File: config.mk
export PLATFORM = asap7
export DESIGN_NAME = alu_core
export DESIGN_NICKNAME = d
export VERILOG_FILES = /design/src/rtl/alu_core.sv
export SDC_FILE = /design/constraint.sdc
export NUM_CORES = 1
export LEC_CHECK = 0
export ABC_AREA = 1
export BUFFER_PORTS_ARGS = -buffer_cell BUFx3_ASAP7_75t_R
export CAP_MARGIN = 0
export CELL_PAD_IN_SITES_DETAIL_PLACEMENT = 2
export CELL_PAD_IN_SITES_GLOBAL_PLACEMENT = 2
export CORE_ASPECT_RATIO = 1.2
export CORE_MARGIN = 1
export CORE_UTILIZATION = 38
export CORNER = TC
export DETAILED_ROUTE_END_ITERATION = 8
export HOLD_SLACK_MARGIN = 6.0
export PLACE_DENSITY = 0.88
export SLEW_MARGIN = 20
export SYNTH_ARGS = -nofsm -noshare
export SYNTH_HDL_FRONTEND = slang
export SYNTH_SLANG_ARGS = --single-unit
File: constraint.sdc
# times in ps, capacitances in fF
create_clock -name CLK -period 520 [get_ports CLK]
set_clock_uncertainty 20 [all_clocks]
set_input_delay 26 -clock CLK [delete_from_list [all_inputs] [get_ports CLK]]
set_output_delay 26 -clock CLK [all_outputs]
set_load 5 [all_outputs]
File: src/rtl/alu_core.sv
// alu_core: execute-stage ALU of the 16-bit, 4-phase multicycle CPU.
// Decodes the instruction word and combines sr1/sr2, the immediate fields and
// pc into one 16-bit result. The result is captured on the execute-phase edge.
// It is either the register write-back value or, for branches, the next pc.
`timescale 1ns/1ps

module alu_core (
  input  logic        CLK,
  input  logic        RSTN,
  output logic [15:0] q,
  input  logic [15:0] sr1,
  input  logic [15:0] sr2,
  input  logic [15:0] pc,
  input  logic [15:0] ir,
  input  logic [3:0]  ph
);

  // Instruction classes, ir[15:14]
  localparam logic [1:0] CLS_RTYPE  = 2'b00;
  localparam logic [1:0] CLS_IMM    = 2'b01;
  localparam logic [1:0] CLS_BRANCH = 2'b10;
  localparam logic [1:0] CLS_MEM    = 2'b11;

  // R-type function codes, ir[4:0]
  localparam logic [4:0] FN_MOV = 5'b00000;
  localparam logic [4:0] FN_NOT = 5'b00001;
  localparam logic [4:0] FN_ADD = 5'b00010;
  localparam logic [4:0] FN_SUB = 5'b00011;
  localparam logic [4:0] FN_AND = 5'b00100;
  localparam logic [4:0] FN_OR  = 5'b00101;
  localparam logic [4:0] FN_XOR = 5'b00110;
  localparam logic [4:0] FN_SLL = 5'b00111;
  localparam logic [4:0] FN_SRL = 5'b01000;
  localparam logic [4:0] FN_SRA = 5'b01001;

  // Branch conditions, ir[13:11]; 101..111 are never taken
  localparam logic [2:0] CC_ALWAYS = 3'b000;
  localparam logic [2:0] CC_NZ     = 3'b001;
  localparam logic [2:0] CC_Z      = 3'b010;
  localparam logic [2:0] CC_NEG    = 3'b011;
  localparam logic [2:0] CC_POS    = 3'b100;

  // Decoded instruction fields
  logic [1:0]  cls;
  logic [4:0]  func;
  logic [2:0]  cond;
  logic [2:0]  dst_sel;
  logic [15:0] simm8;
  logic [15:0] simm5;

  // Datapath intermediates
  logic [3:0]  shamt;
  logic [15:0] sll_res;
  logic [15:0] srl_res;
  logic [15:0] sra_res;
  logic [15:0] add_res;
  logic [15:0] sub_res;
  logic [15:0] rtype_res;
  logic [15:0] imm_res;
  logic        taken;
  logic [15:0] branch_res;
  logic [15:0] mem_res;
  logic [15:0] result_next;

  // Only the execute phase moves q; the other phase bits are informational here.
  logic unused_ph;
  assign unused_ph = ^{ph[3], ph[1:0]};

  // Split the instruction word into its fields and sign-extend the immediates
  always_comb begin
    cls     = ir[15:14];
    func    = ir[4:0];
    cond    = ir[13:11];
    dst_sel = ir[10:8];
    simm8   = {{8{ir[7]}}, ir[7:0]};
    simm5   = {{11{ir[4]}}, ir[4:0]};
  end

  // Barrel shifts of sr1 by the low nibble of sr2; SRA replicates the sign bit
  always_comb begin
    shamt   = sr2[3:0];
    sll_res = sr1 << shamt;
    srl_res = sr1 >> shamt;
    sra_res = $unsigned($signed(sr1) >>> shamt);
  end

  // Shared adder/subtractor, all modulo 2^16 with carries discarded
  always_comb begin
    add_res = sr1 + sr2;
    sub_res = sr1 - sr2;
  end

  // R-type function select; unassigned codes produce zero
  always_comb begin
    rtype_res = 16'h0000;
    case (func)
      FN_MOV:  rtype_res = sr2;
      FN_NOT:  rtype_res = ~sr2;
      FN_ADD:  rtype_res = add_res;
      FN_SUB:  rtype_res = sub_res;
      FN_AND:  rtype_res = sr1 & sr2;
      FN_OR:   rtype_res = sr1 | sr2;
      FN_XOR:  rtype_res = sr1 ^ sr2;
      FN_SLL:  rtype_res = sll_res;
      FN_SRL:  rtype_res = srl_res;
      FN_SRA:  rtype_res = sra_res;
      default: rtype_res = 16'h0000;
    endcase
  end

  // Immediate class: a zero destination field means load-immediate, else add-immediate
  always_comb begin
    if (dst_sel == 3'b000) begin
      imm_res = simm8;
    end else begin
      imm_res = sr1 + simm8;
    end
  end

  // Branch condition evaluated on sr1, then pick target or fall-through pc
  always_comb begin
    taken = 1'b0;
    case (cond)
      CC_ALWAYS: taken = 1'b1;
      CC_NZ:     taken = (sr1 != 16'h0000);
      CC_Z:      taken = (sr1 == 16'h0000);
      CC_NEG:    taken = sr1[15];
      CC_POS:    taken = ~sr1[15];
      default:   taken = 1'b0;
    endcase
    branch_res = taken ? (pc + simm8) : pc;
  end

  // Memory class computes an effective address from a 5-bit signed offset
  always_comb begin
    mem_res = sr1 + simm5;
  end

  // Final result mux by instruction class
  always_comb begin
    result_next = 16'h0000;
    case (cls)
      CLS_RTYPE:  result_next = rtype_res;
      CLS_IMM:    result_next = imm_res;
      CLS_BRANCH: result_next = branch_res;
      CLS_MEM:    result_next = mem_res;
      default:    result_next = 16'h0000;
    endcase
  end

  // Result register: cleared asynchronously, loaded only on the execute-phase edge
  always_ff @(posedge CLK or posedge RSTN) begin
    if (RSTN) begin
      q <= 16'h0000;
    end else if (ph[2]) begin
      q <= result_next;
    end
  end

endmodule

File: asap7_excerpts/config.mk
# Some lines of asap7/config.mk
# A value set with ?= is a default, which the design's own settings replace.
export DONT_USE_CELLS          = *x1p*_ASAP7* *xp*_ASAP7*
export DONT_USE_CELLS          += SDF* ICG*
export IO_PLACER_H             ?= M4
export IO_PLACER_V             ?= M5
export PLACE_DENSITY ?= 0.60
export MIN_ROUTING_LAYER       ?= M2
export MIN_CLK_ROUTING_LAYER   ?= M4
export MAX_ROUTING_LAYER       ?= M7
File: asap7_excerpts/tech.lef
# Some lines of asap7/lef/asap7_tech_1x_201209.lef
LAYER M1
  TYPE ROUTING ;
  DIRECTION VERTICAL ;
  PITCH 0.036 ;
  WIDTH 0.018 ;
END M1
LAYER M2
  TYPE ROUTING ;
  DIRECTION HORIZONTAL ;
  WIDTH 0.018 ;
  PITCH 0.045 0.036 ;
END M2
LAYER M3
  TYPE ROUTING ;
  DIRECTION VERTICAL ;
  PITCH 0.036 ;
  WIDTH 0.018 ;
END M3
LAYER M4
  TYPE ROUTING ;
  DIRECTION HORIZONTAL ;
  PITCH 0.048 ;
  WIDTH 0.024 ;
END M4
LAYER M5
  TYPE ROUTING ;
  DIRECTION VERTICAL ;
  PITCH 0.048 ;
  WIDTH 0.024 ;
END M5
LAYER M6
  TYPE ROUTING ;
  DIRECTION HORIZONTAL ;
  PITCH 0.064 ;
  WIDTH 0.032 ;
END M6
LAYER M7
  TYPE ROUTING ;
  DIRECTION VERTICAL ;
  PITCH 0.064 ;
  WIDTH 0.032 ;
  TYPE ROUTING ;
  DIRECTION VERTICAL ;
END M7
# Some lines of asap7/lef/asap7sc7p5t_28_R_1x_220121a.lef
SITE asap7sc7p5t
  CLASS CORE ;
  SIZE 0.054 BY 0.270 ;
END asap7sc7p5t
File: asap7_excerpts/setRC.tcl
# Some lines of asap7/setRC.tcl
# kohm/um and fF/um, for estimates until the routed wires are extracted.
set_layer_rc -layer M2 -resistance 4.62311E-02 -capacitance 1.84542E-01
set_layer_rc -layer M3 -resistance 3.63251E-02 -capacitance 1.53955E-01
set_layer_rc -layer M4 -resistance 2.03083E-02 -capacitance 1.89434E-01
set_layer_rc -layer M5 -resistance 1.93005E-02 -capacitance 1.71593E-01
set_layer_rc -layer M6 -resistance 1.18619E-02 -capacitance 1.76146E-01
set_layer_rc -layer M7 -resistance 1.25311E-02 -capacitance 1.47030E-01
set_wire_rc -signal -resistance 3.23151E-02 -capacitance 1.73323E-01
set_wire_rc -clock -resistance 5.13971E-02 -capacitance 1.44549E-01
File: asap7_excerpts/cells.lib
/* An excerpt, not the whole library; the values are those that the flow read. It holds, for a
   selection of cell families, the type with the most total area after synthesis of the first run.
   Some cells of the worst setup path after layout of the first run are included. Some of that
   path's arcs have their delay table, with only the index points near the path's slews and loads.
   The other tables are samples, cut to their first index points. Units and nominal conditions, the
   same in each file, are given once. Other cells, attributes and tables are omitted. */
/* asap7/lib/NLDM/asap7sc7p5t_AO_RVT_TT_nldm_211120.lib.gz */
library (asap7sc7p5t_AO_RVT_TT_nldm_211120) {
  delay_model : table_lookup;
  capacitive_load_unit (1,ff);
  leakage_power_unit : "1pW";
  time_unit : "1ps";
  voltage_unit : "1V";
  nom_temperature : 25;
  nom_voltage : 0.7;
  operating_conditions (PVT_0P7V_25C) {
    process : 1;
    temperature : 25;
    voltage : 0.7;
  }
  power_lut_template (power_template_7x7_x1) {
    variable_1 : input_transition_time;
    variable_2 : total_output_net_capacitance;
  }
  cell (AO21x1_ASAP7_75t_R) {
    area : 0.08748;
    leakage_power () {
      value : 121.333;
    }
    pin (Y) {
      direction : output;
      function : "(A1 * A2) + (B)";
      max_capacitance : 46.08;
      internal_power () {
        related_pin : "B";
        when : "(!A1 * !A2)";
        rise_power (power_template_7x7_x1) {
          index_1 ("5, 10, 20");
          index_2 ("0.72, 1.44, 2.88");
          values ( \
            "0.101072, 0.105126, 0.108445", \
            "0.096912, 0.100737, 0.104178", \
            "0.092836, 0.0960597, 0.100402" \
          );
        }
      }
    }
    pin (A1) {
      direction : input;
      capacitance : 0.556025;
    }
    pin (A2) {
      direction : input;
      capacitance : 0.57002;
    }
    pin (B) {
      direction : input;
      capacitance : 0.570737;
    }
  }
}
/* asap7/lib/NLDM/asap7sc7p5t_INVBUF_RVT_TT_nldm_220122.lib.gz */
library (asap7sc7p5t_INVBUF_RVT_TT_nldm_211120) {
  lu_table_template (delay_template_7x7_x1) {
    variable_1 : input_net_transition;
    variable_2 : total_output_net_capacitance;
  }
  cell (BUFx6f_ASAP7_75t_R) {
    area : 0.1458;
    pin (Y) {
      direction : output;
      function : "A";
      max_capacitance : 184.32;
      timing () {
        related_pin : "A";
        timing_sense : positive_unate;
        timing_type : combinational;
        cell_rise (delay_template_7x7_x1) {
          index_1 ("20, 40, 80");
          index_2 ("11.52, 23.04");
          values ( \
            "26.3731, 34.3126", \
            "31.4782, 39.4574", \
            "38.4662, 46.4557" \
          );
        }
      }
    }
    pin (A) {
      direction : input;
      capacitance : 1.20287;
    }
  }
  cell (INVx1_ASAP7_75t_R) {
    area : 0.04374;
    pin (Y) {
      direction : output;
      function : "!A";
      max_capacitance : 46.08;
      timing () {
        related_pin : "A";
        timing_sense : negative_unate;
        timing_type : combinational;
        cell_rise (delay_template_7x7_x1) {
          index_1 ("20, 40");
          index_2 ("1.44, 2.88, 5.76, 11.52");
          values ( \
            "15.2686, 21.1646, 32.4575, 55.0418", \
            "20.6986, 28.2361, 39.9619, 62.513" \
          );
        }
      }
    }
    pin (A) {
      direction : input;
      capacitance : 0.619928;
    }
  }
}
/* asap7/lib/NLDM/asap7sc7p5t_OA_RVT_TT_nldm_211120.lib.gz */
library (asap7sc7p5t_OA_RVT_TT_nldm_211120) {
  cell (OAI21x1_ASAP7_75t_R) {
    area : 0.11664;
    leakage_power () {
      value : 140.085;
    }
    pin (Y) {
      direction : output;
      function : "(!A1 * !A2) + (!B)";
      max_capacitance : 46.08;
    }
    pin (A1) {
      direction : input;
      capacitance : 1.1124;
    }
    pin (A2) {
      direction : input;
      capacitance : 0.952497;
    }
    pin (B) {
      direction : input;
      capacitance : 1.25069;
    }
  }
}
/* asap7/lib/NLDM/asap7sc7p5t_SIMPLE_RVT_TT_nldm_211120.lib.gz */
library (asap7sc7p5t_SIMPLE_RVT_TT_nldm_211120) {
  lu_table_template (delay_template_7x7_x1) {
    variable_1 : input_net_transition;
    variable_2 : total_output_net_capacitance;
  }
  cell (NAND2x1_ASAP7_75t_R) {
    area : 0.08748;
    leakage_power () {
      value : 91.2355;
    }
    pin (Y) {
      direction : output;
      function : "(!A) + (!B)";
      max_capacitance : 46.08;
      timing () {
        related_pin : "A";
        timing_sense : negative_unate;
        timing_type : combinational;
        cell_rise (delay_template_7x7_x1) {
          index_1 ("20, 40, 80");
          index_2 ("2.88, 5.76, 11.52");
          values ( \
            "24.5881, 36.0576, 58.8838", \
            "32.1452, 43.7216, 66.2966", \
            "43.9521, 58.3469, 81.6269" \
          );
        }
      }
    }
    pin (A) {
      direction : input;
      capacitance : 0.990183;
    }
    pin (B) {
      direction : input;
      capacitance : 0.990331;
    }
  }
  cell (NOR2x1_ASAP7_75t_R) {
    area : 0.08748;
    leakage_power () {
      value : 82.0628;
    }
    pin (Y) {
      direction : output;
      function : "(!A * !B)";
      max_capacitance : 46.08;
      timing () {
        related_pin : "B";
        timing_sense : negative_unate;
        timing_type : combinational;
        cell_rise (delay_template_7x7_x1) {
          index_1 ("20, 40");
          index_2 ("0.72, 1.44");
          values ( \
            "12.2779, 15.8252", \
            "15.6756, 20.4139" \
          );
        }
      }
    }
    pin (A) {
      direction : input;
      capacitance : 1.00136;
    }
    pin (B) {
      direction : input;
      capacitance : 1.01718;
    }
  }
}
* The excerpt's cells in the synthesized netlist of the first run
** Instances and area
- AO21x1 :: count 144, area 12.597 um2
- NOR2x1 :: count 139, area 12.160 um2
- OAI21x1 :: count 93, area 10.848 um2
- NAND2x1 :: count 116, area 10.148 um2
- INVx1 :: count 161, area 7.042 um2
- BUFx6f :: count 3, area 0.437 um2
- other types (41) :: count 575, area 70.348 um2
- all cells :: count 1231, area 123.580 um2

* Cell delays on the worst setup path of the routed design of the first run
Extracted parasitics: loads include the wires, and delays are computed at the effective capacitance, not at the whole load.
** Start of the path
- Path kind :: input to register
- Arrival at the input port :: 26.0 ps
** Arcs
- BUFx3 :: timing arc A to Y, edges fall to fall, input wire delay 0.0 ps, slew at the input 0.1 ps, load capacitance 8.31 fF, cell delay 21.9 ps, arrival at the output 47.9 ps
- INVx1 :: timing arc A to Y, edges fall to rise, input wire delay 4.2 ps, slew at the input 28.8 ps, load capacitance 4.60 fF, cell delay 30.8 ps, arrival at the output 83.0 ps
- NOR2x1 :: timing arc B to Y, edges rise to fall, input wire delay 0.7 ps, slew at the input 46.9 ps, load capacitance 4.03 fF, cell delay 31.9 ps, arrival at the output 115.6 ps
- NAND3x2 :: timing arc A to Y, edges fall to rise, input wire delay 0.3 ps, slew at the input 38.3 ps, load capacitance 12.34 fF, cell delay 43.1 ps, arrival at the output 159.0 ps
- BUFx6f :: timing arc A to Y, edges rise to rise, input wire delay 3.3 ps, slew at the input 73.8 ps, load capacitance 13.75 fF, cell delay 37.5 ps, arrival at the output 199.8 ps
- OAI21x1 :: timing arc B to Y, edges rise to fall, input wire delay 1.0 ps, slew at the input 28.2 ps, load capacitance 2.11 fF, cell delay 19.1 ps, arrival at the output 219.9 ps
- NOR2x1 :: timing arc B to Y, edges fall to rise, input wire delay 0.1 ps, slew at the input 23.8 ps, load capacitance 1.05 fF, cell delay 14.6 ps, arrival at the output 234.6 ps
- OAI21x1 :: timing arc A2 to Y, edges rise to fall, input wire delay 0.1 ps, slew at the input 17.3 ps, load capacitance 4.56 fF, cell delay 21.8 ps, arrival at the output 256.5 ps
- NAND2x2 :: timing arc A to Y, edges fall to rise, input wire delay 0.4 ps, slew at the input 40.4 ps, load capacitance 4.74 fF, cell delay 29.7 ps, arrival at the output 286.5 ps
- NOR2x1 :: timing arc A to Y, edges rise to fall, input wire delay 0.2 ps, slew at the input 33.6 ps, load capacitance 2.35 fF, cell delay 23.7 ps, arrival at the output 310.5 ps
- NAND2x1 :: timing arc A to Y, edges fall to rise, input wire delay 0.2 ps, slew at the input 26.0 ps, load capacitance 3.11 fF, cell delay 27.7 ps, arrival at the output 338.4 ps
- NOR2x1 :: timing arc A to Y, edges rise to fall, input wire delay 0.3 ps, slew at the input 36.4 ps, load capacitance 1.16 fF, cell delay 19.5 ps, arrival at the output 358.2 ps
- NAND2x1 :: timing arc B to Y, edges fall to rise, input wire delay 0.1 ps, slew at the input 21.1 ps, load capacitance 1.34 fF, cell delay 16.6 ps, arrival at the output 374.9 ps
- NAND3x1 :: timing arc B to Y, edges rise to fall, input wire delay 0.1 ps, slew at the input 19.0 ps, load capacitance 1.25 fF, cell delay 13.2 ps, arrival at the output 388.2 ps
- AOI21x1 :: timing arc A2 to Y, edges fall to rise, input wire delay 0.2 ps, slew at the input 15.3 ps, load capacitance 1.01 fF, cell delay 14.1 ps, arrival at the output 402.5 ps
- OAI21x1 :: timing arc A2 to Y, edges rise to fall, input wire delay 0.1 ps, slew at the input 34.3 ps, load capacitance 1.09 fF, cell delay 14.6 ps, arrival at the output 417.2 ps
- AOI21x1 :: timing arc A2 to Y, edges fall to rise, input wire delay 0.1 ps, slew at the input 35.3 ps, load capacitance 0.69 fF, cell delay 16.7 ps, arrival at the output 434.0 ps
** At the end point
- Data arrival time :: 434.1 ps
- Required time :: 531.2 ps
- Slack :: 97.1 ps

==> results of run 1 <==
-- cells by family (layout without fill, tap and decap cells) --
family / count (synthesis) / after routing / share of synthesized area, %
xor gates and xnor gates: 68 / 68 / 8.85
buffers and inverters: 237 / 279 / 10.8
other: 1 / 16 / 0.0354
adders and majority gates: 5 / 5 / 0.767
DFF: 16 / 16 / 4.91
AOI/OAI and AO/OA: 430 / 430 / 37.7
and+or+nand+nor: 474 / 474 / 36.9
-- worst min-delay path, cell delays in order --
cell,delay [ps]
BUFx3,17
FAx1,17
AO21x1,22
AOI21x1,11
-- per-layer routing --
metal	up-vias	GRT usage (%)	share of wire, %
M1	4169	-	-
M2	6184	24.4	36
M3	450	28.0	56
M4	63	1.05	5.7
M5	0	1.41	1.9
M6	0	0	0
M7	-	0	0
-- power breakdown --
group	total, mW	internal [mW]	switching [mW]	leakage (nW)
logic	0.310	0.125	0.185	98.0
clock network	0.0278	0.0168	0.0109	0.597
registers	0.0407	0.0385	0.00216	2.91
total	0.378	0.180	0.198	101
-- final cells by class --
| type | count | share of cell area [%] |
|---|---|---|
| sequential | 16 | 4.58 |
| multi-input combinational | 977 | 78.6 |
| clock buffer | 4 | 0.363 |
| tap | 144 | 3.17 |
| timing repair buffer | 108 | 7.17 |
| inverter | 167 | 5.60 |
| tie | 16 | 0.528 |
-- stage by stage --
stage               cells  power (mW)  hold slack [ps]  util (%)
floorplan            1246       0.296             17.3         -
global placement     1423       0.345             39.2      41.2
detailed placement   1423       0.351             39.3      41.2
CTS                  1432       0.379             7.32      41.5
global route         1432       0.393             9.45      41.5
finish               1432       0.378             9.15      41.5
-- synthesized netlist by cell type, types with 9 or more instances --
library cell	count	area, um^2
INVx1	161	7.04
AO21x1	144	12.6
NOR2x1	139	12.2
NAND2x1	116	10.1
OAI21x1	93	10.8
AND2x2	83	7.26
AOI21x1	82	9.56
XOR2x2	58	9.30
OA21x2	54	5.51
BUFx2	51	3.72
AND3x1	37	3.24
OR3x1	25	2.19
DFFASRHQNx1	16	6.07
NAND2x2	16	2.33
NOR2x2	14	2.04
NAND3x1	13	2.08
AOI22x1	12	1.75
BUFx3	12	1.05
AO221x1	10	1.46
OA211x2	9	1.05
-- final timing paths --
check / start / to / cells after the start
max: ir[1] / q[15] / 17
min: pc[1] / q[1] / 4
max reg2reg: q[1] / q[1] / 3
min reg2reg: q[2] / q[2] / 1
max in group asynchronous: RSTN / q[1] / 4
min in group asynchronous: RSTN / q[15] / 4
==> results.sh, run 1 <==
export IMPL_outcome="finished clean"
export IMPL_drt_wl_total_um=3960
export IMPL_synth_cells=1231
export IMPL_clock_root_buffer="BUFx4"
export IMPL_critPathMaxFanout=11
export IMPL_arrival_ps=434
export IMPL_htree_levels=1
export IMPL_place_ws_ps=38.1
export IMPL_cts_num_sinks=16
export IMPL_path_class="input port to flop"
export IMPL_coreArea_um2=319
export IMPL_clock_fmax_mhz=2360
export IMPL_grt_max_degree=39
export IMPL_diodes=0
export IMPL_cts_buffer_depth=2
export IMPL_top_regs="q x16"
export IMPL_finalSetupTns_ps=0
export IMPL_dr_pass1_iters=4
export IMPL_numCtsBuffers=3
export IMPL_hold_class="input port to flop"
export IMPL_largest_reg_flops=16
export IMPL_drc_errors=0
export IMPL_grt_pass1_wl_um=5920
export IMPL_fin_nets=1363
export IMPL_ioPinCount=86
export IMPL_dr_first_iter_drc_count=197
export IMPL_peakVddDrop_mv=2.93
export IMPL_final_common_cell="INVx1"
export IMPL_layout_drive_gt1_share_pct=29.0
export IMPL_dp_hpwl_um=3380
export IMPL_crit_path_end_kind="flop"
export IMPL_cap_violations=0
export IMPL_largest_register="q"
export IMPL_cts_tree="built"
export IMPL_regArea_um2=6.07
export IMPL_yosysUniqueCellTypes=47
export IMPL_cts_setup_buffers=0
export IMPL_grt_pass1_vias=10550
export IMPL_routed_via_density=7.59
export IMPL_port_buffer_count=82
export IMPL_die_width_um=18.5
export IMPL_grt_usage_pct=11.6
export IMPL_avgRoutedWirePerCell_um=2.76
export IMPL_vias=10866
export IMPL_drv_slew=0
export IMPL_cp_cell_sequence="BUFx3 -> INVx1 -> NOR2x1 -> NAND3x2 -> BUFx6f -> OAI21x1 -> NOR2x1 -> OAI21x1 -> NAND2x2 -> NOR2x1 -> NAND2x1 -> NOR2x1 -> NAND2x1 -> NAND3x1 -> AOI21x1 -> OAI21x1 -> AOI21x1"
export IMPL_yosysSeqAreaShare_pct=4.91
export IMPL_min_period_ps=423
export IMPL_path_clk_slew_ps=19
export IMPL_holdBufCountCts=5
export IMPL_stdcell_area_um2=132
export IMPL_path_common_cell="NOR2x1"
export IMPL_cpPeakStageDelay_ps=43
export IMPL_rows=72
export IMPL_async_reset_ff_share_pct=100
export IMPL_worst_path_buf_inv=3
export IMPL_setup_viol=0
export IMPL_post_cts_resized=0
export IMPL_relSlewSlack_pct=50.2
export IMPL_die_height_um=21.8
export IMPL_start_kind="input port"
export IMPL_critPathRequiredTime_ps=531
export IMPL_multiInputGateArea_um2=104
export IMPL_tightest_slew_ps=160
export IMPL_avgSynthCellArea_um2=0.100
export IMPL_final_antenna_net_count=0
export IMPL_start_util_pct=38.7
export IMPL_grt_overflow=0
export IMPL_p_leak_nw=101
export IMPL_powerDensity_mw_per_mm2=2860
export IMPL_m2Wirelength_um=1430
export IMPL_worst_slack_ps=97.2
export IMPL_die_area_um2=402
export IMPL_netlist_area_um2=124
export IMPL_filler_cell_count=2254
export IMPL_syn_to_final_growth_pct=7.17
export IMPL_post_dp_cell_area_um2=132
export IMPL_yosys_warnings=1
export IMPL_ys_flop_type="DFFASRHQNx1"
export IMPL_final_cell_mix="INVx1, AO21x1, NOR2x1, NAND2x1, BUFx3"
export IMPL_hold_violations=0
export IMPL_rsz0062_at_grt="no"
export IMPL_clkLatencyLatePin_ps=50
export IMPL_m4WireLength_um=227
export IMPL_ys_ff_latch=16
export IMPL_r2r_slack_ps=371
export IMPL_wl_m3_um=2220
export IMPL_crit_slowest_cell="NAND3x2"
export IMPL_gp_congestion=0.612
export IMPL_worst_path_dominant_cell_family="simple AND/OR/NAND/NOR gates"
export IMPL_min_period_over_period_pct=81.3
No activity file was read; power rests on OpenSTA's default activity.
==> run 2, diff against run 1 <==
--- a/config.mk
+++ b/config.mk
@@ -5,18 +5,18 @@
 export SDC_FILE = /design/constraint.sdc
 export NUM_CORES = 1
 export LEC_CHECK = 0
-export ABC_AREA = 1
+export ABC_AREA = 0
 export BUFFER_PORTS_ARGS = -buffer_cell BUFx3_ASAP7_75t_R
 export CAP_MARGIN = 0
 export CELL_PAD_IN_SITES_DETAIL_PLACEMENT = 2
 export CELL_PAD_IN_SITES_GLOBAL_PLACEMENT = 2
 export CORE_ASPECT_RATIO = 1.2
 export CORE_MARGIN = 1
-export CORE_UTILIZATION = 38
+export CORE_UTILIZATION = 35
 export CORNER = TC
 export DETAILED_ROUTE_END_ITERATION = 8
 export HOLD_SLACK_MARGIN = 6.0
-export PLACE_DENSITY = 0.88
+export PLACE_DENSITY = 0.84
 export SLEW_MARGIN = 20
 export SYNTH_ARGS = -nofsm -noshare
 export SYNTH_HDL_FRONTEND = slang
==> constraint.sdc (replaced) <==
# times in ps, capacitances in fF
create_clock -name CLK -period 380 [get_ports CLK]
set_clock_uncertainty 20 [all_clocks]
set_input_delay 19 -clock CLK [delete_from_list [all_inputs] [get_ports CLK]]
set_output_delay 19 -clock CLK [all_outputs]
set_load 5 [all_outputs]
==> run 2 against run 1 <==
  * The run now ends with setup timing unresolved
  * Clock power is 40% higher
  * Final area is 12% higher
  * Routed wire length is 26% higher
  * Via count is 17% higher
  * Combinational power is 53% higher
  * Count of clock-buffer cells in the layout stayed put
  * Global-route usage is 2.3 points higher
  * Hold slack better by 1.6 ps
  * Die area is 3.9% higher
  * Critical endpoint is now q[14]
  * Highest routed layer is now M6
==> results.sh, run 2 <==
export IMPL_largest_register="q"
export IMPL_start_util_pct=35.5
export IMPL_final_antenna_net_count=0
export IMPL_dr_max_layer_used="M6"
export IMPL_cap_violations=0
export IMPL_dr_first_iter_drc_count=402
export IMPL_async_reset_ff_share_pct=100
export IMPL_wl_m3_um=2770
export IMPL_gp_congestion=0.633
export IMPL_numCtsBuffers=3
export IMPL_grt_pass1_vias=12118
export IMPL_whs_ps=10.8
export IMPL_cts_tree="built"
export IMPL_yosys_area_share_adder_pct=2.47
export IMPL_path_class="input port to flop"
export IMPL_fin_nets=1425
export IMPL_top_regs="q x16"
export IMPL_grt_max_degree=37
export IMPL_largest_reg_flops=16
export IMPL_tightest_slew_ps=132
export IMPL_drc_errors=0
export IMPL_synth_top_cell_area_share_pct=8.91
export IMPL_synth_simple_area_share_pct=29.4
export IMPL_crit_slowest_cell="OR4x2"
export IMPL_die_width_um=18.8
export IMPL_final_common_cell="BUFx3"
export IMPL_vias=12690
export IMPL_worst_slack_ps=-29.9
export IMPL_violations="setup timing"
export IMPL_yosysMostFrequentCell="AO21x1"
export IMPL_yosysUniqueCellTypes=49
export IMPL_yosysSeqAreaShare_pct=5.10
export IMPL_peakVddDrop_mv=1.21
export IMPL_grt_pass1_wl_um=7220
export IMPL_p_leak_nw=135
export IMPL_critPathMaxFanout=4
export IMPL_avgRoutedWirePerCell_um=3.32
export IMPL_cts_buffer_depth=2
export IMPL_dr_pass1_iters=4
export IMPL_grt_usage_pct=13.9
export IMPL_placedCellCount=1476
export IMPL_path_clk_slew_ps=19
export IMPL_yosys_warnings=1
export IMPL_ioPinCount=86
export IMPL_rows=74
export IMPL_m4WireLength_um=401
export IMPL_clkLatencyLatePin_ps=50
export IMPL_powerDensity_mw_per_mm2=3860
export IMPL_synth_common_cells="AO21x1, BUFx2, INVx1"
export IMPL_port_buffer_count=82
export IMPL_routed_via_density=8.47
export IMPL_final_cell_mix="BUFx3, AO21x1, INVx1, OA21x2"
export IMPL_clock_fmax_mhz=2440
export IMPL_netlist_area_um2=119
export IMPL_synth_cells=1102
export IMPL_synth_xor_area_share_pct=11.8
export IMPL_setup_viol=12
export IMPL_diodes=0
export IMPL_htree_levels=1
export IMPL_grt_overflow=0
export IMPL_outcome="complete, but fails checks"
export IMPL_layout_drive_gt1_share_pct=53.8
export IMPL_relSlewSlack_pct=58.7
export IMPL_min_period_over_period_pct=108
export IMPL_start_kind="input port"
export IMPL_cp_cell_sequence="BUFx12f -> OR2x2 -> OR4x2 -> AND2x4 -> XNOR2x2 -> FAx1 -> AND4x1 -> OA31x2 -> AO21x2 -> OA211x2 -> OA21x2 -> OA21x2 -> OA31x2"
export IMPL_synth_area_leader_cell="XNOR2x2"
export IMPL_syn_to_final_growth_pct=24.6
export IMPL_worst_path_buf_inv=1
export IMPL_critPathRequiredTime_ps=394
export IMPL_hold_violations=0
export IMPL_die_area_um2=417
export IMPL_dp_hpwl_um=4060
export IMPL_synth_area_leaders="XNOR2x2, AO21x1, OA21x2"
export IMPL_crit_path_end_kind="flop"
export IMPL_synth_comb_area_leader="compound AO/OA/AOI/OAI gates"
export IMPL_synth_compound_area_share_pct=40.5
export IMPL_arrival_ps=424
export IMPL_die_height_um=22.2
export IMPL_m2Wirelength_um=1630
export IMPL_avgSynthCellArea_um2=0.108
export IMPL_layoutNonFillerInstCount=1498
export IMPL_hold_class="input port to async pin"
export IMPL_ys_ff_latch=16
export IMPL_rsz0062_at_grt="yes"
export IMPL_worst_path_dominant_cell_family="compound AO/OA/AOI/OAI gates"
export IMPL_clock_root_buffer="BUFx4"
export IMPL_coreArea_um2=334
export IMPL_drv_slew=0
export IMPL_cts_num_sinks=16
export IMPL_min_period_ps=410
export IMPL_ys_flop_type="DFFASRHQNx1"
export IMPL_drt_wl_total_um=4970
export IMPL_cpPeakStageDelay_ps=53
## run 2: changes by cell type after synthesis, sizes merged, moves of 28 or more
cell / before / now
NAND2: 132 / 50
NOR2: 153 / 38
XOR2: 58 / 18
AO21: 145 / 117
AO221: 10 / 44
OA211: 9 / 59
OR2: 4 / 33
OAI21: 93 / 19
AOI21: 82 / 18
XNOR2: 10 / 69
BUF: 70 / 107
INV: 167 / 88
## run 2: metrics by stage
| step | cell area (um^2) | power (mW) | worst slack, ps | utilization [%] | TNS [ps] |
|---|---|---|---|---|---|
| floorplan | 120 | 0.380 | -82.5 | - | -787 |
| global placement | 144 | 0.502 | -86.5 | 43.1 | -988 |
| detailed placement | 144 | 0.514 | -99.1 | 43.1 | -1111 |
| CTS | 147 | 0.561 | -19.5 | 44.0 | -103 |
| global route | 148 | 0.586 | -29.0 | 44.3 | -238 |
| finish | 148 | 0.571 | -29.9 | 44.3 | -220 |
## run 2: area by class of cell
cell class	instances	area, um^2
inverter	88	3.88
clock buffer	4	0.481
timing repair buffer	336	31.8
tie	16	0.700
fill	2256	186
multi-input combinational	890	101
sequential	16	6.07
tap	148	4.32
## run 2: kinds of logic after synthesis
group           after synthesis
compound gates              414
simple gates                369
buf+inv                     195
xor+xnor                     87
fa+ha+maj                    20
flops                        16
other cells                   1
## run 2: path summary, 6_finish.rpt
path | from | to | slack (ps) | depth (start not counted)
max reg2reg | q[12] | q[12] | 235 | 2
min reg2reg | q[11] | q[11] | 37 | 1
min in group CLK | ir[14] | q[15] | 12 | 4
max in group asynchronous | RSTN | q[2] | 303 | 4
min | RSTN | q[7] | 11 | 4
max | ir[2] | q[14] | -30 | 13
## run 2: worst register-to-register path: stages, from the launching register on
cell	delay [ps]
DFFASRHQNx1	66
NAND2x1	16
OA31x2	29
## run 2: power breakdown
part | leakage (nW) | switching, mW | internal [mW]
Sequential | 2.91 | 0.00386 | 0.0528
Combinational | 131 | 0.232 | 0.243
Clock | 0.597 | 0.0159 | 0.0230
Total | 135 | 0.252 | 0.318
## run 2: what timing repair did
action,CTS,global route
resized for setup,35,7
setup buffers,8,4
endpoints found under the setup margin,13,14
hold buffers,5,0
pin swaps,23,17
cloned,1,0
endpoints found under the hold margin,27,0
## run 2: layer usage
layer | vias up | GRT usage [%]
M6 | 0 | 0
M3 | 761 | 34.1
M2 | 7271 | 27.4
M7 | - | 0
M1 | 4548 | -
M5 | 2 | 2.95
M4 | 108 | 1.57
==> run 3, diff against run 2 <==
--- a/config.mk
+++ b/config.mk
@@ -10,13 +10,14 @@
 export CAP_MARGIN = 0
 export CELL_PAD_IN_SITES_DETAIL_PLACEMENT = 2
 export CELL_PAD_IN_SITES_GLOBAL_PLACEMENT = 2
-export CORE_ASPECT_RATIO = 1.2
+export CORE_ASPECT_RATIO = 1.5
 export CORE_MARGIN = 1
 export CORE_UTILIZATION = 35
 export CORNER = TC
 export DETAILED_ROUTE_END_ITERATION = 8
 export HOLD_SLACK_MARGIN = 6.0
 export PLACE_DENSITY = 0.84
+export RECOVER_POWER = 50
 export SLEW_MARGIN = 20
 export SYNTH_ARGS = -nofsm -noshare
 export SYNTH_HDL_FRONTEND = slang
==> run 3 against run 2 <==
  * The flow still finishes with violations (setup timing)
  * Combinational power grew 1%
  * Power grew 3.7%
  * Sequential power is essentially flat
  * Routed wire length grew 5.4%
  * Sequential share of layout area is essentially flat
  * Cell count grew 0.93%
  * Clock power grew 37%
  * Fmax shrank 0.35%
  * Critical endpoint is now q[11]
  * Largest power group unchanged
==> results.sh, run 3 (synthesis gave the netlist of run 2 again) <==
export IMPL_outcome="complete, but fails checks"
export IMPL_violations="setup timing"
export IMPL_drc_errors=0
export IMPL_path_class="input port to flop"
export IMPL_critPathMaxFanout=4
export IMPL_final_antenna_net_count=0
export IMPL_numCtsBuffers=3
export IMPL_ioPinCount=86
export IMPL_htree_levels=1
export IMPL_busiest_layer="M3"
export IMPL_critPathRequiredTime_ps=385
export IMPL_coreArea_um2=336
export IMPL_relSlewSlack_pct=58.2
export IMPL_die_area_um2=419
export IMPL_drv_slew=0
export IMPL_hold_end="q[15]"
export IMPL_largest_reg_flops=16
export IMPL_diodes=0
export IMPL_grt_pass1_wl_um=7480
export IMPL_cts_tree="built"
export IMPL_fin_total_pwr_mw=0.592
export IMPL_powerDensity_mw_per_mm2=3970
export IMPL_gp_congestion=0.624
export IMPL_cts_num_sinks=16
export IMPL_top_regs="q x16"
export IMPL_grtUsagem4_pct=1.82
export IMPL_dr_first_iter_drc_count=325
export IMPL_final_cell_mix="BUFx3, AO21x1, INVx1, OA21x2, XNOR2x2"
export IMPL_layout_drive_gt1_share_pct=53.4
export IMPL_grt_max_degree=34
export IMPL_avgRoutedWirePerCell_um=3.47
export IMPL_worst_slack_ps=-31.3
export IMPL_reg2reg_to="q[12]"
export IMPL_die_height_um=24.6
export IMPL_port_buffer_count=82
export IMPL_cap_violations=0
export IMPL_vias=12919
export IMPL_dr_pass1_iters=4
export IMPL_peakVddDrop_mv=3.16
export IMPL_place_ws_ps=-91.4
export IMPL_largest_register="q"
export IMPL_grt_m2_usage_pct=26.5
export IMPL_routed_via_density=8.54
export IMPL_start_kind="input port"
export IMPL_clock_fmax_mhz=2430
export IMPL_min_period_ps=411
export IMPL_r2r_slack_ps=237
export IMPL_hold_class="input port to flop"
export IMPL_worstHoldPathCells=4
export IMPL_arrival_ps=416
export IMPL_path_clk_slew_ps=13
export IMPL_dp_hpwl_um=4100
export IMPL_final_common_cell="BUFx3"
export IMPL_syn_to_final_growth_pct=25.6
export IMPL_grt_usage_pct=14.5
export IMPL_cts_buffer_depth=2
export IMPL_clkLatencyLatePin_ps=44
export IMPL_setup_viol=12
export IMPL_drt_wl_total_um=5240
export IMPL_crit_path_end_kind="flop"
export IMPL_hold_path_startpoint="pc[15]"
export IMPL_fin_nets=1421
export IMPL_p_leak_nw=135
export IMPL_rsz0062_at_grt="yes"
export IMPL_grt_pass1_vias=12394
export IMPL_r2r_start="q[12]"
export IMPL_die_width_um=17.0
export IMPL_use_m3_pct=34.6
export IMPL_start_util_pct=35.3
export IMPL_min_period_over_period_pct=108
export IMPL_hold_violations=0
export IMPL_rows=83
export IMPL_clock_root_buffer="BUFx8"
export IMPL_grt_overflow=0
export IMPL_ff2ff_path_depth=2
export IMPL_tightest_slew_ps=134
run 3: cell count changes in the layout (fill, tap and decap cells not counted), sizes merged:
cell	delta
BUF	-4
run 3: worst max path at each step:
stage	slack [ps]	endpoint	start
finish	-31	q[11]	pc[0]
global route	-40	q[11]	pc[0]
CTS	-21	q[15]	sr2[0]
detailed placement	-91	q[15]	sr2[0]
global placement	-87	q[15]	sr2[0]
floorplan	-83	q[14]	ir[3]
run 3: area by class of cell:
class,count,area (um^2)
sequential,16,6.07
tap,166,4.84
timing repair buffer,332,32.2
fill,2208,187
tie,16,0.700
multi-input combinational,890,101
clock buffer,4,0.700
inverter,88,3.86
run 3: report_power, final:
group | internal (mW) | leakage, nW | total [mW] | switching, mW
clock | 0.0356 | 0.955 | 0.0532 | 0.0176
combinational | 0.246 | 131 | 0.482 | 0.236
sequential | 0.0530 | 2.91 | 0.0568 | 0.00380
run 3: layer usage:
metal,routed length (um),vias to the layer above
M7,0,-
M6,2,0
M5,303,2
M4,425,182
M3,2970,885
M2,1540,7311
M1,-,4539
run 3: repair_timing:
item	in CTS	in global routing
hold buffers	5	0
pin swaps	20	22
endpoints found under the hold margin	26	0
gates resized for setup	37	17
setup endpoints to repair	15	15
setup buffers	11	3
run 3: critical path, stage by stage:
cell      delay, ps
BUFx12f          13
AND2x4           18
FAx1             27
INVx1            21
FAx1             35
INVx1            20
MAJx2            32
AO221x1          35
AO32x1           35
AO21x2           34
XNOR2x2          30
AND2x4           19
XNOR2x2          30
AOI221x1         21
AOI22x1          21
run 3: metrics by stage:
step / util (%) / TNS [ps] / cells / hold slack (ps) / cell area, um^2
floorplan: - / -787 / 1117 / 10.3 / 120
global placement: 42.9 / -939 / 1489 / 32.9 / 144
detailed placement: 42.9 / -1103 / 1489 / 34.2 / 144
finish: 44.3 / -285 / 1512 / 8.17 / 149
CTS: 44.0 / -170 / 1509 / 7.42 / 148
global route: 44.3 / -327 / 1512 / 10.5 / 149
